### src/rtl/alarm_mode_controller_pkg.sv
// Shared types and constants for the alarm clock mode controller.
// State encoding, display selector codes and entry digit count.
package alarm_mode_controller_pkg;

  typedef enum logic [2:0] {
    ST_SHOW_TIME   = 3'd0,
    ST_ENTER_TIME  = 3'd1,
    ST_ENTER_ALARM = 3'd2,
    ST_RINGING     = 3'd3,
    ST_SNOOZE      = 3'd4
  } state_t;

  localparam logic [1:0] SEL_CURRENT = 2'd0;
  localparam logic [1:0] SEL_ALARM   = 2'd1;
  localparam logic [1:0] SEL_KEYPAD  = 2'd2;

  localparam logic [2:0] DIGITS_FULL = 3'd4;

endpackage

### src/rtl/alarm_mode_controller_btn_edge.sv
// Rising-edge detector on a registered previous value.
// Ports: clk, reset_n, btn (level in), rise (high while btn=1, prev=0).
module btn_edge (
  input  logic clk,
  input  logic reset_n,
  input  logic btn,
  output logic rise
);

  logic prev;

  always_ff @(posedge clk or negedge reset_n) begin
    if (!reset_n) prev <= 1'b0;
    else          prev <= btn;
  end

  assign rise = btn & ~prev;

endmodule

### src/rtl/alarm_mode_controller.sv
// Mode FSM: display select, keypad entry, load strobes, ring/snooze.
// Ports: buttons, tick_1hz, keypad/time buses in; selector, strobes out.
module alarm_mode_controller
  import alarm_mode_controller_pkg::*;
#(
  parameter int TIMEOUT_TICKS = 10,
  parameter int RING_TICKS    = 60,
  parameter int SNOOZE_TICKS  = 300
) (
  input  logic        clk,
  input  logic        reset_n,
  input  logic        tick_1hz,
  input  logic        set_time_btn,
  input  logic        set_alarm_btn,
  input  logic        confirm_btn,
  input  logic        snooze_btn,
  input  logic        show_alarm,
  input  logic        alarm_enable,
  input  logic        shift_pulse,
  input  logic [15:0] keypad_time,
  input  logic [15:0] current_time,
  input  logic [15:0] alarm_time,
  output logic [1:0]  selector,
  output logic        reset_shift,
  output logic        load_time,
  output logic        load_alarm,
  output logic        alarm_sound,
  output logic        entry_error
);

  localparam int MAX_A =
    (TIMEOUT_TICKS > RING_TICKS) ? TIMEOUT_TICKS : RING_TICKS;
  localparam int MAX_T =
    (MAX_A > SNOOZE_TICKS) ? MAX_A : SNOOZE_TICKS;
  localparam int CNT_W = $clog2(MAX_T + 1);

  localparam logic [CNT_W-1:0] TO_LAST =
    CNT_W'(TIMEOUT_TICKS - 1);
  localparam logic [CNT_W-1:0] RING_LAST =
    CNT_W'(RING_TICKS - 1);
  localparam logic [CNT_W-1:0] SNZ_LAST =
    CNT_W'(SNOOZE_TICKS - 1);

  function automatic logic bcd_valid(
    input logic [15:0] t
  );
    logic ok;
    ok = (t[15:12] <= 4'd2) &&
         (t[11:8]  <= 4'd9) &&
         (t[7:4]   <= 4'd5) &&
         (t[3:0]   <= 4'd9);
    if (t[15:12] == 4'd2 && t[11:8] > 4'd3)
      ok = 1'b0;
    return ok;
  endfunction

  logic st_rise, sa_rise, cf_rise, sn_rise;
  logic any_rise;

  btn_edge u_st (
    .clk(clk), .reset_n(reset_n),
    .btn(set_time_btn), .rise(st_rise)
  );
  btn_edge u_sa (
    .clk(clk), .reset_n(reset_n),
    .btn(set_alarm_btn), .rise(sa_rise)
  );
  btn_edge u_cf (
    .clk(clk), .reset_n(reset_n),
    .btn(confirm_btn), .rise(cf_rise)
  );
  btn_edge u_sn (
    .clk(clk), .reset_n(reset_n),
    .btn(snooze_btn), .rise(sn_rise)
  );

  assign any_rise = st_rise | sa_rise | cf_rise | sn_rise;

  state_t           state, state_n;
  logic [2:0]       digit_cnt, digit_eff;
  logic [CNT_W-1:0] tick_cnt;
  logic             match_q, match_d, ring_trig;
  logic             in_entry;

  logic [1:0] sel_n;
  logic       rs_n, lt_n, la_n, snd_n, err_n, err_set;

  // Only the rising edge of match rings, so a dismissed
  // alarm stays quiet for the rest of the matching minute.
  assign ring_trig = match_q & ~match_d;

  assign in_entry = (state == ST_ENTER_TIME) ||
                    (state == ST_ENTER_ALARM);

  // A digit arriving with confirm counts toward the entry.
  assign digit_eff =
    (shift_pulse && digit_cnt < DIGITS_FULL) ?
    digit_cnt + 3'd1 : digit_cnt;

  always_comb begin
    state_n = state;
    rs_n    = 1'b0;
    lt_n    = 1'b0;
    la_n    = 1'b0;
    err_set = 1'b0;
    unique case (state)
      ST_SHOW_TIME: begin
        if (ring_trig) begin
          state_n = ST_RINGING;
        end else if (st_rise) begin
          state_n = ST_ENTER_TIME;
          rs_n    = 1'b1;
        end else if (sa_rise) begin
          state_n = ST_ENTER_ALARM;
          rs_n    = 1'b1;
        end
      end
      ST_ENTER_TIME, ST_ENTER_ALARM: begin
        if (ring_trig) begin
          state_n = ST_RINGING;
        end else if (cf_rise) begin
          state_n = ST_SHOW_TIME;
          if (digit_eff == DIGITS_FULL &&
              bcd_valid(keypad_time)) begin
            lt_n = (state == ST_ENTER_TIME);
            la_n = (state == ST_ENTER_ALARM);
          end else begin
            err_set = 1'b1;
          end
        end else if (tick_1hz && !shift_pulse &&
                     tick_cnt == TO_LAST) begin
          state_n = ST_SHOW_TIME;
        end
      end
      ST_RINGING: begin
        if (cf_rise || !alarm_enable)
          state_n = ST_SHOW_TIME;
        else if (sn_rise)
          state_n = ST_SNOOZE;
        else if (tick_1hz && tick_cnt == RING_LAST)
          state_n = ST_SHOW_TIME;
      end
      ST_SNOOZE: begin
        if (cf_rise || !alarm_enable)
          state_n = ST_SHOW_TIME;
        else if (tick_1hz && tick_cnt == SNZ_LAST)
          state_n = ST_RINGING;
      end
      default: state_n = ST_SHOW_TIME;
    endcase

    unique case (state_n)
      ST_SHOW_TIME:
        sel_n = show_alarm ? SEL_ALARM : SEL_CURRENT;
      ST_ENTER_TIME, ST_ENTER_ALARM:
        sel_n = SEL_KEYPAD;
      default:
        sel_n = SEL_CURRENT;
    endcase

    snd_n = (state_n == ST_RINGING);

    if (err_set)       err_n = 1'b1;
    else if (any_rise) err_n = 1'b0;
    else               err_n = entry_error;
  end

  always_ff @(posedge clk or negedge reset_n) begin
    if (!reset_n) begin
      state       <= ST_SHOW_TIME;
      selector    <= SEL_CURRENT;
      reset_shift <= 1'b0;
      load_time   <= 1'b0;
      load_alarm  <= 1'b0;
      alarm_sound <= 1'b0;
      entry_error <= 1'b0;
      match_q     <= 1'b0;
      match_d     <= 1'b0;
    end else begin
      state       <= state_n;
      selector    <= sel_n;
      reset_shift <= rs_n;
      load_time   <= lt_n;
      load_alarm  <= la_n;
      alarm_sound <= snd_n;
      entry_error <= err_n;
      match_q     <= alarm_enable &&
                     (current_time == alarm_time);
      match_d     <= match_q;
    end
  end

  // Counters restart on every state entry and saturate.
  always_ff @(posedge clk or negedge reset_n) begin
    if (!reset_n) begin
      digit_cnt <= 3'd0;
      tick_cnt  <= '0;
    end else if (state_n != state) begin
      digit_cnt <= 3'd0;
      tick_cnt  <= '0;
    end else begin
      digit_cnt <= digit_eff;
      if (in_entry && shift_pulse)
        tick_cnt <= '0;
      else if (tick_1hz && tick_cnt != '1)
        tick_cnt <= tick_cnt + 1'b1;
    end
  end

endmodule

### config.mk
export PLATFORM = asap7
export DESIGN_NAME = alarm_mode_controller
export DESIGN_NICKNAME = d
export VERILOG_FILES = /design/src/rtl/alarm_mode_controller_pkg.sv /design/src/rtl/alarm_mode_controller_btn_edge.sv /design/src/rtl/alarm_mode_controller.sv
export SDC_FILE = /design/constraint.sdc
export NUM_CORES = 1
export LEC_CHECK = 0
export BUFFER_PORTS_ARGS = -buffer_cell BUFx3_ASAP7_75t_R
export CORE_MARGIN = 2.5
export CORE_UTILIZATION = 48
export CORNER = TC
export CTS_CLUSTER_SIZE = 40
export DETAILED_ROUTE_END_ITERATION = 8
export PLACE_DENSITY = 0.78
export SLEW_MARGIN = 20
export SYNTH_ARGS = -nofsm -noshare
export SYNTH_HDL_FRONTEND = slang
export SYNTH_SLANG_ARGS = --single-unit
### constraint.sdc
# times in ps, capacitances in fF
create_clock -name clk -period 340 [get_ports clk]
set_input_delay 34 -clock clk [delete_from_list [all_inputs] [get_ports clk]]
set_output_delay 34 -clock clk [all_outputs]
set_load 10 [all_outputs]
==> flow_summary.toml, run 1 <==
[yosys]
synth.avg_cell_area_um2 = 0.1429
synth_seq_cells = 28
synthCells = 195
synth.yosys.warnings = 1
seq_area_frac_synth_pct = 38.10
synth.distinct_cells = 34
syn-cell-area_um2 = 27.86

[grt]
grt_use_total_pct = 4.959
grt_max_degree = 29
grt_pass1_vias = 2145
grt_first_pass_wirelength_mm = 1.054
grt_overflow = 0

[power_and_ir_drop]
swShare_pct = 39.49
p_leak_nw = 30.06
ir_drop_v = 0.002070
power.share.sequential_pct = 31.3
total_power_w = 0.0003012
power.density_nw_per_um2 = 7841
comb_power_share_pct = 53.2
clkPwrFrac_pct = 15.5
p_sw_w = 0.0001189
intPower_w = 0.0001823

[timing]
slew_viol_final = 0
max-slew-margin-rel_pct = 62.56
finalClockSkew_ps = 6.001
finalHoldViolations = 1
rsz0062_at_grt = "true"
min_period_over_period_pct = 99.11
fmax_ghz = 2.968
tightest_slew_ps = 119.8
min_period_ps = 337.0
finalSetupViolCount = 0
hold_ws_ps = -0.1132

[place]
place.gp.congestion = 0.5457
io_buffer_count = 61
hpwlAfterDp_um = 555.8

[die]
dieArea_um2 = 159.2
dieWidth_um = 12.62
io_pins = 65
num_rows = 27
core_area_um2 = 55.11
start_util_pct = 50.56
die_height_um = 12.62

[detailed_routing]
vias = 2204
wl_m4_um = 120
m2Wirelength_um = 232
drc = 0
avgRoutedWirePerCell_um = 1.789
final_antenna_net_count = 0
via_per_inst = 6.038
firstDrtPassIters = 3
drt_iter0_markers = 56
routed_wl_um = 653
top_layer = "M5"
wl_m3_um = 283

[setup_path]
crit_path_top_delay_cell = "DFFASRHQNx1"
cp_slowest_stage_delay_ps = 83
worstPathRequired_ps = 375
crit_family = "simple AND/OR/NAND/NOR gates"
crit_buf_inv = 0
cp_max_fo = 6
critPathArrivalTime_ps = 372
cp_cell_sequence = "XNOR2x1 -> OR4x1 -> OA31x2 -> OA211x2 -> OA21x2 -> NAND2x2 -> AND5x2"
crit_type = "reg2reg"
worst_setup_path_end_kind = "register"
cp-start-kind = "register"

[finish]
antenna_cells = 0
drive_above_1_share_pct = 47.91
fillers = 316
nNetsFinal = 370
syn2layout_area_growth_pct = 37.89
final_common_cell = "BUFx3"
final_cell_mix = "80 x BUFx3, 31 x INVx1, 28 x DFFASRHQNx1, 28 x TIEHIx1, 14 x BUFx2"

[hold_path]
hold_class = "in2reg"

[status]
violations = "negative hold slack"
outcome = "finished, violations left"

[clock_network]
cts_buffer_depth = 2
clkLatencyLatePin_ps = 51
cts_buffers = 3
clock-sinks = 28
clk_pin_slew_ps = 46
cts_tree = "done"
cts_root_buf = "BUFx2"
htree_levels = 1

[flow_run]
cap_viol_max_count = 0
[synthesized netlist by cell type, drive strengths merged]
| master | count | share of area [%] |
|---|---|---|
| INV | 32 | 5.1 |
| DFFASRHQN | 28 | 38 |
| NAND2 | 13 | 4.3 |
| XOR2 | 13 | 7.5 |
| AND4 | 11 | 4.0 |
| OR4 | 11 | 4.0 |
| OR3 | 9 | 2.8 |
| XNOR2 | 9 | 5.2 |
| AND2 | 8 | 2.5 |
| BUF | 8 | 2.9 |
| AND5 | 7 | 5.4 |
| AO21 | 7 | 2.2 |
| OR2 | 6 | 1.9 |
| AND3 | 5 | 1.6 |
| OA211 | 4 | 1.7 |
| OR5 | 4 | 1.7 |
| OA21 | 3 | 1.1 |
| OAI21 | 3 | 1.3 |
| AO221 | 2 | 1.0 |
| NOR2 | 2 | 0.63 |
| OA22 | 2 | 1.0 |
| AO22 | 1 | 0.47 |
| AO32 | 1 | 0.42 |
| AOI21 | 1 | 0.42 |
| AOI22 | 1 | 0.52 |
| NOR3 | 1 | 0.58 |
| OA222 | 1 | 0.63 |
| OA31 | 1 | 0.78 |
| TIEHI | 1 | 0.16 |
[state kept, by name, indices dropped and copies added (netlist names), 2 cells and up]
name,count
selector,2
digit_cnt,3
tick_cnt,9
state,3
[logic make-up (layout without fill, tap and decap cells)]
group	count (synthesis)	after routing	share of synthesized area (%)
buffers and inverters	40	128	8.006
flip-flops	28	28	38.10
other	1	28	0.1570
XOR/XNOR	22	22	12.72
AND/OR/NAND/NOR	77	78	29.46
AO/OA/AOI/OAI	27	27	11.56
[through the flow]
| step | area [um^2] | setup WS (ps) | std cells | utilization (%) | setup TNS [ps] |
|---|---|---|---|---|---|
| detailed placement | 36.70 | 1.701 | 346 | 66.59 | 0 |
| floorplan | 29.04 | 7.940 | 222 | - | 0 |
| finish | 38.42 | 3.038 | 365 | 69.71 | 0 |
| CTS | 37.91 | 0.3157 | 361 | 68.78 | 0 |
| global placement | 36.70 | 5.320 | 346 | 66.59 | 0 |
| global route | 38.42 | -4.636 | 365 | 69.71 | -10.11 |
[routing by layer]
| metal | GRT usage (%) | up-vias |
|---|---|---|
| M7 | 0 | - |
| M6 | 0 | 0 |
| M5 | 1.453 | 0 |
| M4 | 4.076 | 11 |
| M3 | 8.961 | 128 |
| M2 | 9.916 | 1182 |
| M1 | - | 883 |
[worst paths after layout]
kind	from	cells past startpoint	slack, ps	end
worst max-delay path	state[0]	7	3	tick_cnt[4]
worst min-delay path	shift_pulse	3	-0.1	tick_cnt[8]
worst max register to register	state[0]	7	3	tick_cnt[4]
worst min register to register	match_q	1	55	match_d
max in group asynchronous	reset_n	3	286	tick_cnt[3]
min in group asynchronous	reset_n	3	22	digit_cnt[0]
[area by class of cell]
| cell class | instances | area, um^2 | area share [%] |
|---|---|---|---|
| flip-flops and latches | 28 | 10.61 | 27.63 |
| tie cells | 28 | 1.225 | 3.188 |
| well taps | 54 | 1.575 | 4.099 |
| multi-input cells | 127 | 15.24 | 39.66 |
| repair buffers | 92 | 7.946 | 20.68 |
| clock buffers | 4 | 0.3937 | 1.025 |
| inverters | 32 | 1.429 | 3.719 |
[power groups by stage]
stage | Sequential [W] | Clock, W | Combinational [W]
6_report | 0.0000944 | 0.0000467 | 0.000160
5_1_grt | 0.0000954 | 0.0000502 | 0.000167
4_1_cts | 0.0000943 | 0.0000471 | 0.000159
3_5_place_dp | 0.0000969 | 0 | 0.000156
3_3_place_gp | 0.0000966 | 0 | 0.000155
2_1_floorplan | 0.0000953 | 0 | 0.000118
[timing repair]
| item | in CTS | in global routing |
|---|---|---|
| hold buffers | 10 | 1 |
| endpoints found under the hold margin | 32 | 1 |
| cloned | 1 | 0 |
| gates resized for setup | 0 | 1 |
| endpoints found under the setup margin | 5 | 11 |
| pin swaps | 3 | 8 |
| setup buffers | 0 | 3 |
[worst reg2reg max path, stage by stage, from the launching register on]
cell and delay, ps:
DFFASRHQNx1 83, XNOR2x1 31, OR4x1 38, OA31x2 29, OA211x2 37, OA21x2 29, NAND2x2 28, AND5x2 46
(Power assumes the default switching activity.)
==> inputs of run 2 (changes only) <==
--- a/config.mk
+++ b/config.mk
@@ -11,7 +11,7 @@
 export CORNER = TC
 export CTS_CLUSTER_SIZE = 40
 export DETAILED_ROUTE_END_ITERATION = 8
-export PLACE_DENSITY = 0.78
+export PLACE_DENSITY_LB_ADDON = 0.08
 export SLEW_MARGIN = 20
 export SYNTH_ARGS = -nofsm -noshare
 export SYNTH_HDL_FRONTEND = slang
==> flow_summary.toml, run 2 (synthesized netlist as in run 1, its figures left out) <==
[detailed_routing]
routed_wl_um = 664
vias = 2235
final_antenna_net_count = 0
drt_iter0_markers = 38
avgRoutedWirePerCell_um = 1.824
drc = 0
via_per_inst = 6.140
firstDrtPassIters = 3

[grt]
grt.busiest_layer = "M2"
m2_usage_pct = 10.07
grt_max_degree = 16
grt_first_pass_wirelength_mm = 1.045
grt_overflow = 0
m3_usage_pct = 9.091
grt_use_total_pct = 4.998
grtUsagem4_pct = 3.707
grt_pass1_vias = 2178

[power_and_ir_drop]
ir_drop_v = 0.002041
power.share.sequential_pct = 32.5
p_sw_w = 0.0001180
swShare_pct = 40.34
total_power_w = 0.0002925
clkPwrFrac_pct = 12.4
power.density_nw_per_um2 = 7678
comb_power_share_pct = 55.1
p_leak_nw = 29.48
intPower_w = 0.0001745

[finish]
design_area_um2 = 38.10
largest-register = "tick_cnt"
final_cell_mix = "77 x BUFx3, 31 x INVx1, 28 x DFFASRHQNx1, 28 x TIEHIx1, 16 x BUFx2"
nNetsFinal = 370
largest_reg_flops = 9
syn2layout_area_growth_pct = 36.74
reg_top3 = "tick_cnt: 9 flops, digit_cnt: 3 flops, state: 3 flops"
drive_above_1_share_pct = 47.42
antenna_cells = 0
final_common_cell = "BUFx3"

[setup_path]
crit_type = "reg2reg"
critPathArrivalTime_ps = 378
crit_family = "compound AO/OA/AOI/OAI gates"
cp_cell_sequence = "XNOR2x1 -> OR4x1 -> OA31x2 -> OA211x2 -> OA21x2 -> BUFx6f -> INVx3 -> OA211x2 -> AND3x1"
cp_slowest_stage_delay_ps = 87
cp_max_fo = 4
worstPathRequired_ps = 375
crit_buf_inv = 2
crit_path_top_delay_cell = "DFFASRHQNx1"
crit_top_cell = "OA211x2"
worst_setup_path_end_kind = "register"
cp-start-kind = "register"

[timing]
min_period_over_period_pct = 100.7
layout_setup_ws_ps = -2.522
slew_viol_final = 0
tightest_slew_ps = 71.01
finalClockSkew_ps = 5.687
finalHoldViolations = 0
setup-tns-final_ps = -2.522
min_period_ps = 342.5
finalSetupViolCount = 1
fmax_ghz = 2.920
max-slew-margin-rel_pct = 77.81
rsz0062_at_grt = "true"

[status]
violations = "negative setup slack"
outcome = "finished, violations left"

[clock_network]
cts_buffer_depth = 2
cts_buffers = 3
clkLatencyLatePin_ps = 51
htree_levels = 1
cts_tree = "done"
cts_root_buf = "BUFx2"
clk_pin_slew_ps = 44
clock-sinks = 28

[die]
die_height_um = 12.62
core_area_um2 = 55.11
dieWidth_um = 12.62
start_util_pct = 50.56
num_rows = 27
dieArea_um2 = 159.2
io_pins = 65

[hold_path]
hold_class = "in2async"

[place]
hpwlAfterDp_um = 550.6
post_dp_cell_area_um2 = 36.52
io_buffer_count = 61
place.gp.congestion = 0.5517

[flow_run]
cap_viol_max_count = 0
## run 2: changes by cell type in the layout (fill, tap and decap cells not counted), sizes merged
cell and change:
BUF -1
## run 2: worst min-delay path, cell delays in order
cell	delay [ps]
BUFx2	13
BUFx2	16
BUFx3	28
## run 2: per-layer routing
metal  part of all wire (%)  routed length, um
M2                       36                241
M3                       43                286
M4                       16                106
M5                      4.4                 29
M6                        0                  0
M7                        0                  0
## run 2: final cells by class
cell class | count | area, um^2
clock buffers | 3 | 0.2187
fillers | 338 | 17.01
inverters | 32 | 1.429
multi-input cells | 127 | 15.06
flip-flops and latches | 28 | 10.61
well taps | 54 | 1.575
tie cells | 28 | 1.225
repair buffers | 92 | 7.975
## run 2: through the flow
| step | util [%] | instances | worst slack [ps] | hold WS, ps |
|---|---|---|---|---|
| finish | 69.13 | 364 | -2.522 | 3.908 |
| global route | 69.13 | 364 | -7.574 | 2.082 |
| CTS | 68.68 | 361 | -2.948 | 1.274 |
| detailed placement | 66.27 | 344 | -2.131 | 39.48 |
| global placement | 66.27 | 344 | 3.019 | 39.38 |
| floorplan | - | 222 | 7.940 | 12.84 |
## run 2: power by group through the flow
stage / logic [W] / registers, W / clock network [W]
floorplan: 0.000118 / 0.0000953 / 0
global placement: 0.000153 / 0.0000978 / 0
detailed placement: 0.000154 / 0.0000980 / 0
CTS: 0.000160 / 0.0000953 / 0.0000369
global route: 0.000168 / 0.0000961 / 0.0000400
finish: 0.000161 / 0.0000952 / 0.0000363
## run 2: repair_timing
item / 4_1_cts / 5_1_grt
resized for setup: 1 / 0
setup buffers: 1 / 2
hold buffers: 12 / 1
hold endpoints to repair: 33 / 1
endpoints found under the setup margin: 6 / 7
pin swaps: 4 / 5
cloned: 1 / 0
## run 2: worst paths after layout
check | start | to | slack, ps | cells after the start
worst min-delay path | reset_n | selector[0] | 4 | 3
worst max register to register | state[0] | tick_cnt[3] | -3 | 9
worst max-delay path | state[0] | tick_cnt[3] | -3 | 9
min in group clk | set_alarm_btn | u_sa.prev | 8 | 3
worst min register to register | match_q | match_d | 56 | 1
max in group asynchronous | reset_n | state[1] | 265 | 4
==> inputs of run 3 (changes only) <==
--- a/config.mk
+++ b/config.mk
@@ -5,7 +5,7 @@
 export SDC_FILE = /design/constraint.sdc
 export NUM_CORES = 1
 export LEC_CHECK = 0
-export BUFFER_PORTS_ARGS = -buffer_cell BUFx3_ASAP7_75t_R
+export BUFFER_PORTS_ARGS = -buffer_cell BUFx2_ASAP7_75t_R
 export CORE_MARGIN = 2.5
 export CORE_UTILIZATION = 48
 export CORNER = TC
==> flow_summary.toml, run 3 (synthesized netlist as in run 1, its figures left out) <==
[place]
place_ws_ps = 1.807
hpwlAfterDp_um = 540.2
place.gp.congestion = 0.5438
dp.cells = 343
io_buffer_count = 61

[timing]
finalClockSkew_ps = 5.766
slew_viol_final = 0
min_period_over_period_pct = 100.3
hold_ws_ps = 1.345
fmax_ghz = 2.933
min_period_ps = 341.0
tightest_slew_ps = 123.0
rsz0062_at_grt = "true"
finalSetupViolCount = 1
finalHoldViolations = 0
layout_setup_ws_ps = -0.9922
max-slew-margin-rel_pct = 61.57

[setup_path]
cp_cell_sequence = "XNOR2x1 -> OR4x1 -> OA31x2 -> OA211x2 -> OA21x2 -> BUFx6f -> INVx3 -> OA211x2 -> AND3x1"
cp_max_fo = 5
crit_buf_inv = 2
cp_slowest_stage_delay_ps = 89
worstPathRequired_ps = 377
crit_start = "state[0]"
worst_setup_path_end_kind = "register"
crit_top_cell = "OA211x2"
crit_path_top_delay_cell = "DFFASRHQNx1"
cp-start-kind = "register"
critPathArrivalTime_ps = 378
crit_family = "compound AO/OA/AOI/OAI gates"
r2r-start = "state[0]"
crit_type = "reg2reg"

[finish]
largest_reg_flops = 9
largest-register = "tick_cnt"
final_cells = 358
drive_above_1_share_pct = 46.38
syn2layout_area_growth_pct = 32.18
final_cell_mix = "73 x BUFx2, 31 x INVx1, 28 x DFFASRHQNx1, 28 x TIEHIx1"
final_common_cell = "BUFx2"
fillers = 323
nNetsFinal = 363
antenna_cells = 0
reg_top3 = "tick_cnt: 9 flops, digit_cnt: 3 flops, state: 3 flops"

[die]
start_util_pct = 50.56
dieWidth_um = 12.62
dieArea_um2 = 159.2
die_height_um = 12.62
io_pins = 65
num_rows = 27
core_area_um2 = 55.11

[clock_network]
cts_buffer_depth = 2
cts_tree = "done"
clkLatencyLatePin_ps = 52
clk_pin_slew_ps = 47
cts_root_buf = "BUFx2"
clock-sinks = 28
htree_levels = 1
cts_buffers = 3

[power_and_ir_drop]
power.density_nw_per_um2 = 8036
ir_drop_v = 0.002617
p_leak_nw = 26.68

[detailed_routing]
firstDrtPassIters = 3
avgRoutedWirePerCell_um = 1.771
wl_m3_um = 249
final_antenna_net_count = 0
drc = 0
wl_m4_um = 100
m2Wirelength_um = 254
top_layer = "M5"
via_per_inst = 5.997
drt_iter0_markers = 27
routed_wl_um = 634
vias = 2147

[grt]
grt_use_total_pct = 4.781
grt_overflow = 0
grt_max_degree = 29
grt_pass1_vias = 2064
grt_first_pass_wirelength_mm = 1.006

[status]
violations = "negative setup slack"
outcome = "finished, violations left"

[hold_path]
hold_class = "in2reg"
min-delay-start = "shift_pulse"

[flow_run]
cap_viol_max_count = 0
[run 3: layout make-up]
class                      count  area, um^2  area share [%]
multi-input combinational    127       15.06           40.89
sequential                    28       10.61           28.82
timing repair buffer          85       6.532           17.74
tap                           54       1.575           4.276
inverter                      32       1.429           3.880
tie                           28       1.225           3.325
clock buffer                   4      0.3937           1.069
[run 3: routing by layer]
| metal | global-route usage, % | vias to the layer above |
|---|---|---|
| M1 | - | 869 |
| M2 | 10.16 | 1129 |
| M3 | 8.087 | 130 |
| M4 | 3.732 | 19 |
| M5 | 1.653 | 0 |
| M6 | 0 | 0 |
| M7 | 0 | - |
[run 3: worst paths after layout]
path / cells after the start / endpoint / slack, ps
max: 9 / tick_cnt[3] / -1
min: 3 / tick_cnt[8] / 1
max reg2reg: 9 / tick_cnt[3] / -1
min reg2reg: 1 / match_d / 56
max in group asynchronous: 2 / u_sn.prev / 300
min in group asynchronous: 2 / match_d / 8
[run 3: worst min-delay path, stage by stage]
cell and delay [ps]:
BUFx2 17, AOI22x1 9, AND4x1 17
[run 3: metrics by stage]
stage	setup TNS (ps)	instance area [um^2]	power (W)	util [%]
6_report	-0.9922	36.83	0.0002960	66.83
5_1_grt	-41.99	36.83	0.0003070	66.83
4_1_cts	-1.609	36.83	0.0002969	66.83
3_5_place_dp	0	35.55	0.0002458	64.50
3_3_place_gp	0	35.55	0.0002451	64.50
2_1_floorplan	0	29.04	0.0002138	-
[run 3: power by group]
part	total [W]	switching (W)	internal, W	leakage (nW)
logic	0.000153	0.0000789	0.0000739	22.0
clock network	0.0000478	0.0000287	0.0000191	0.443
registers	0.0000954	0.0000112	0.0000841	4.26
total	0.000296	0.000119	0.000177	26.7
[run 3: repair_timing]
| item | CTS | global route |
|---|---|---|
| resized for setup | 1 | 0 |
| setup buffers | 1 | 0 |
| hold buffers | 9 | 0 |
| setup endpoints to repair | 4 | 11 |
| pin swaps | 4 | 7 |
| cloned | 1 | 0 |
| endpoints found under the hold margin | 32 | 0 |
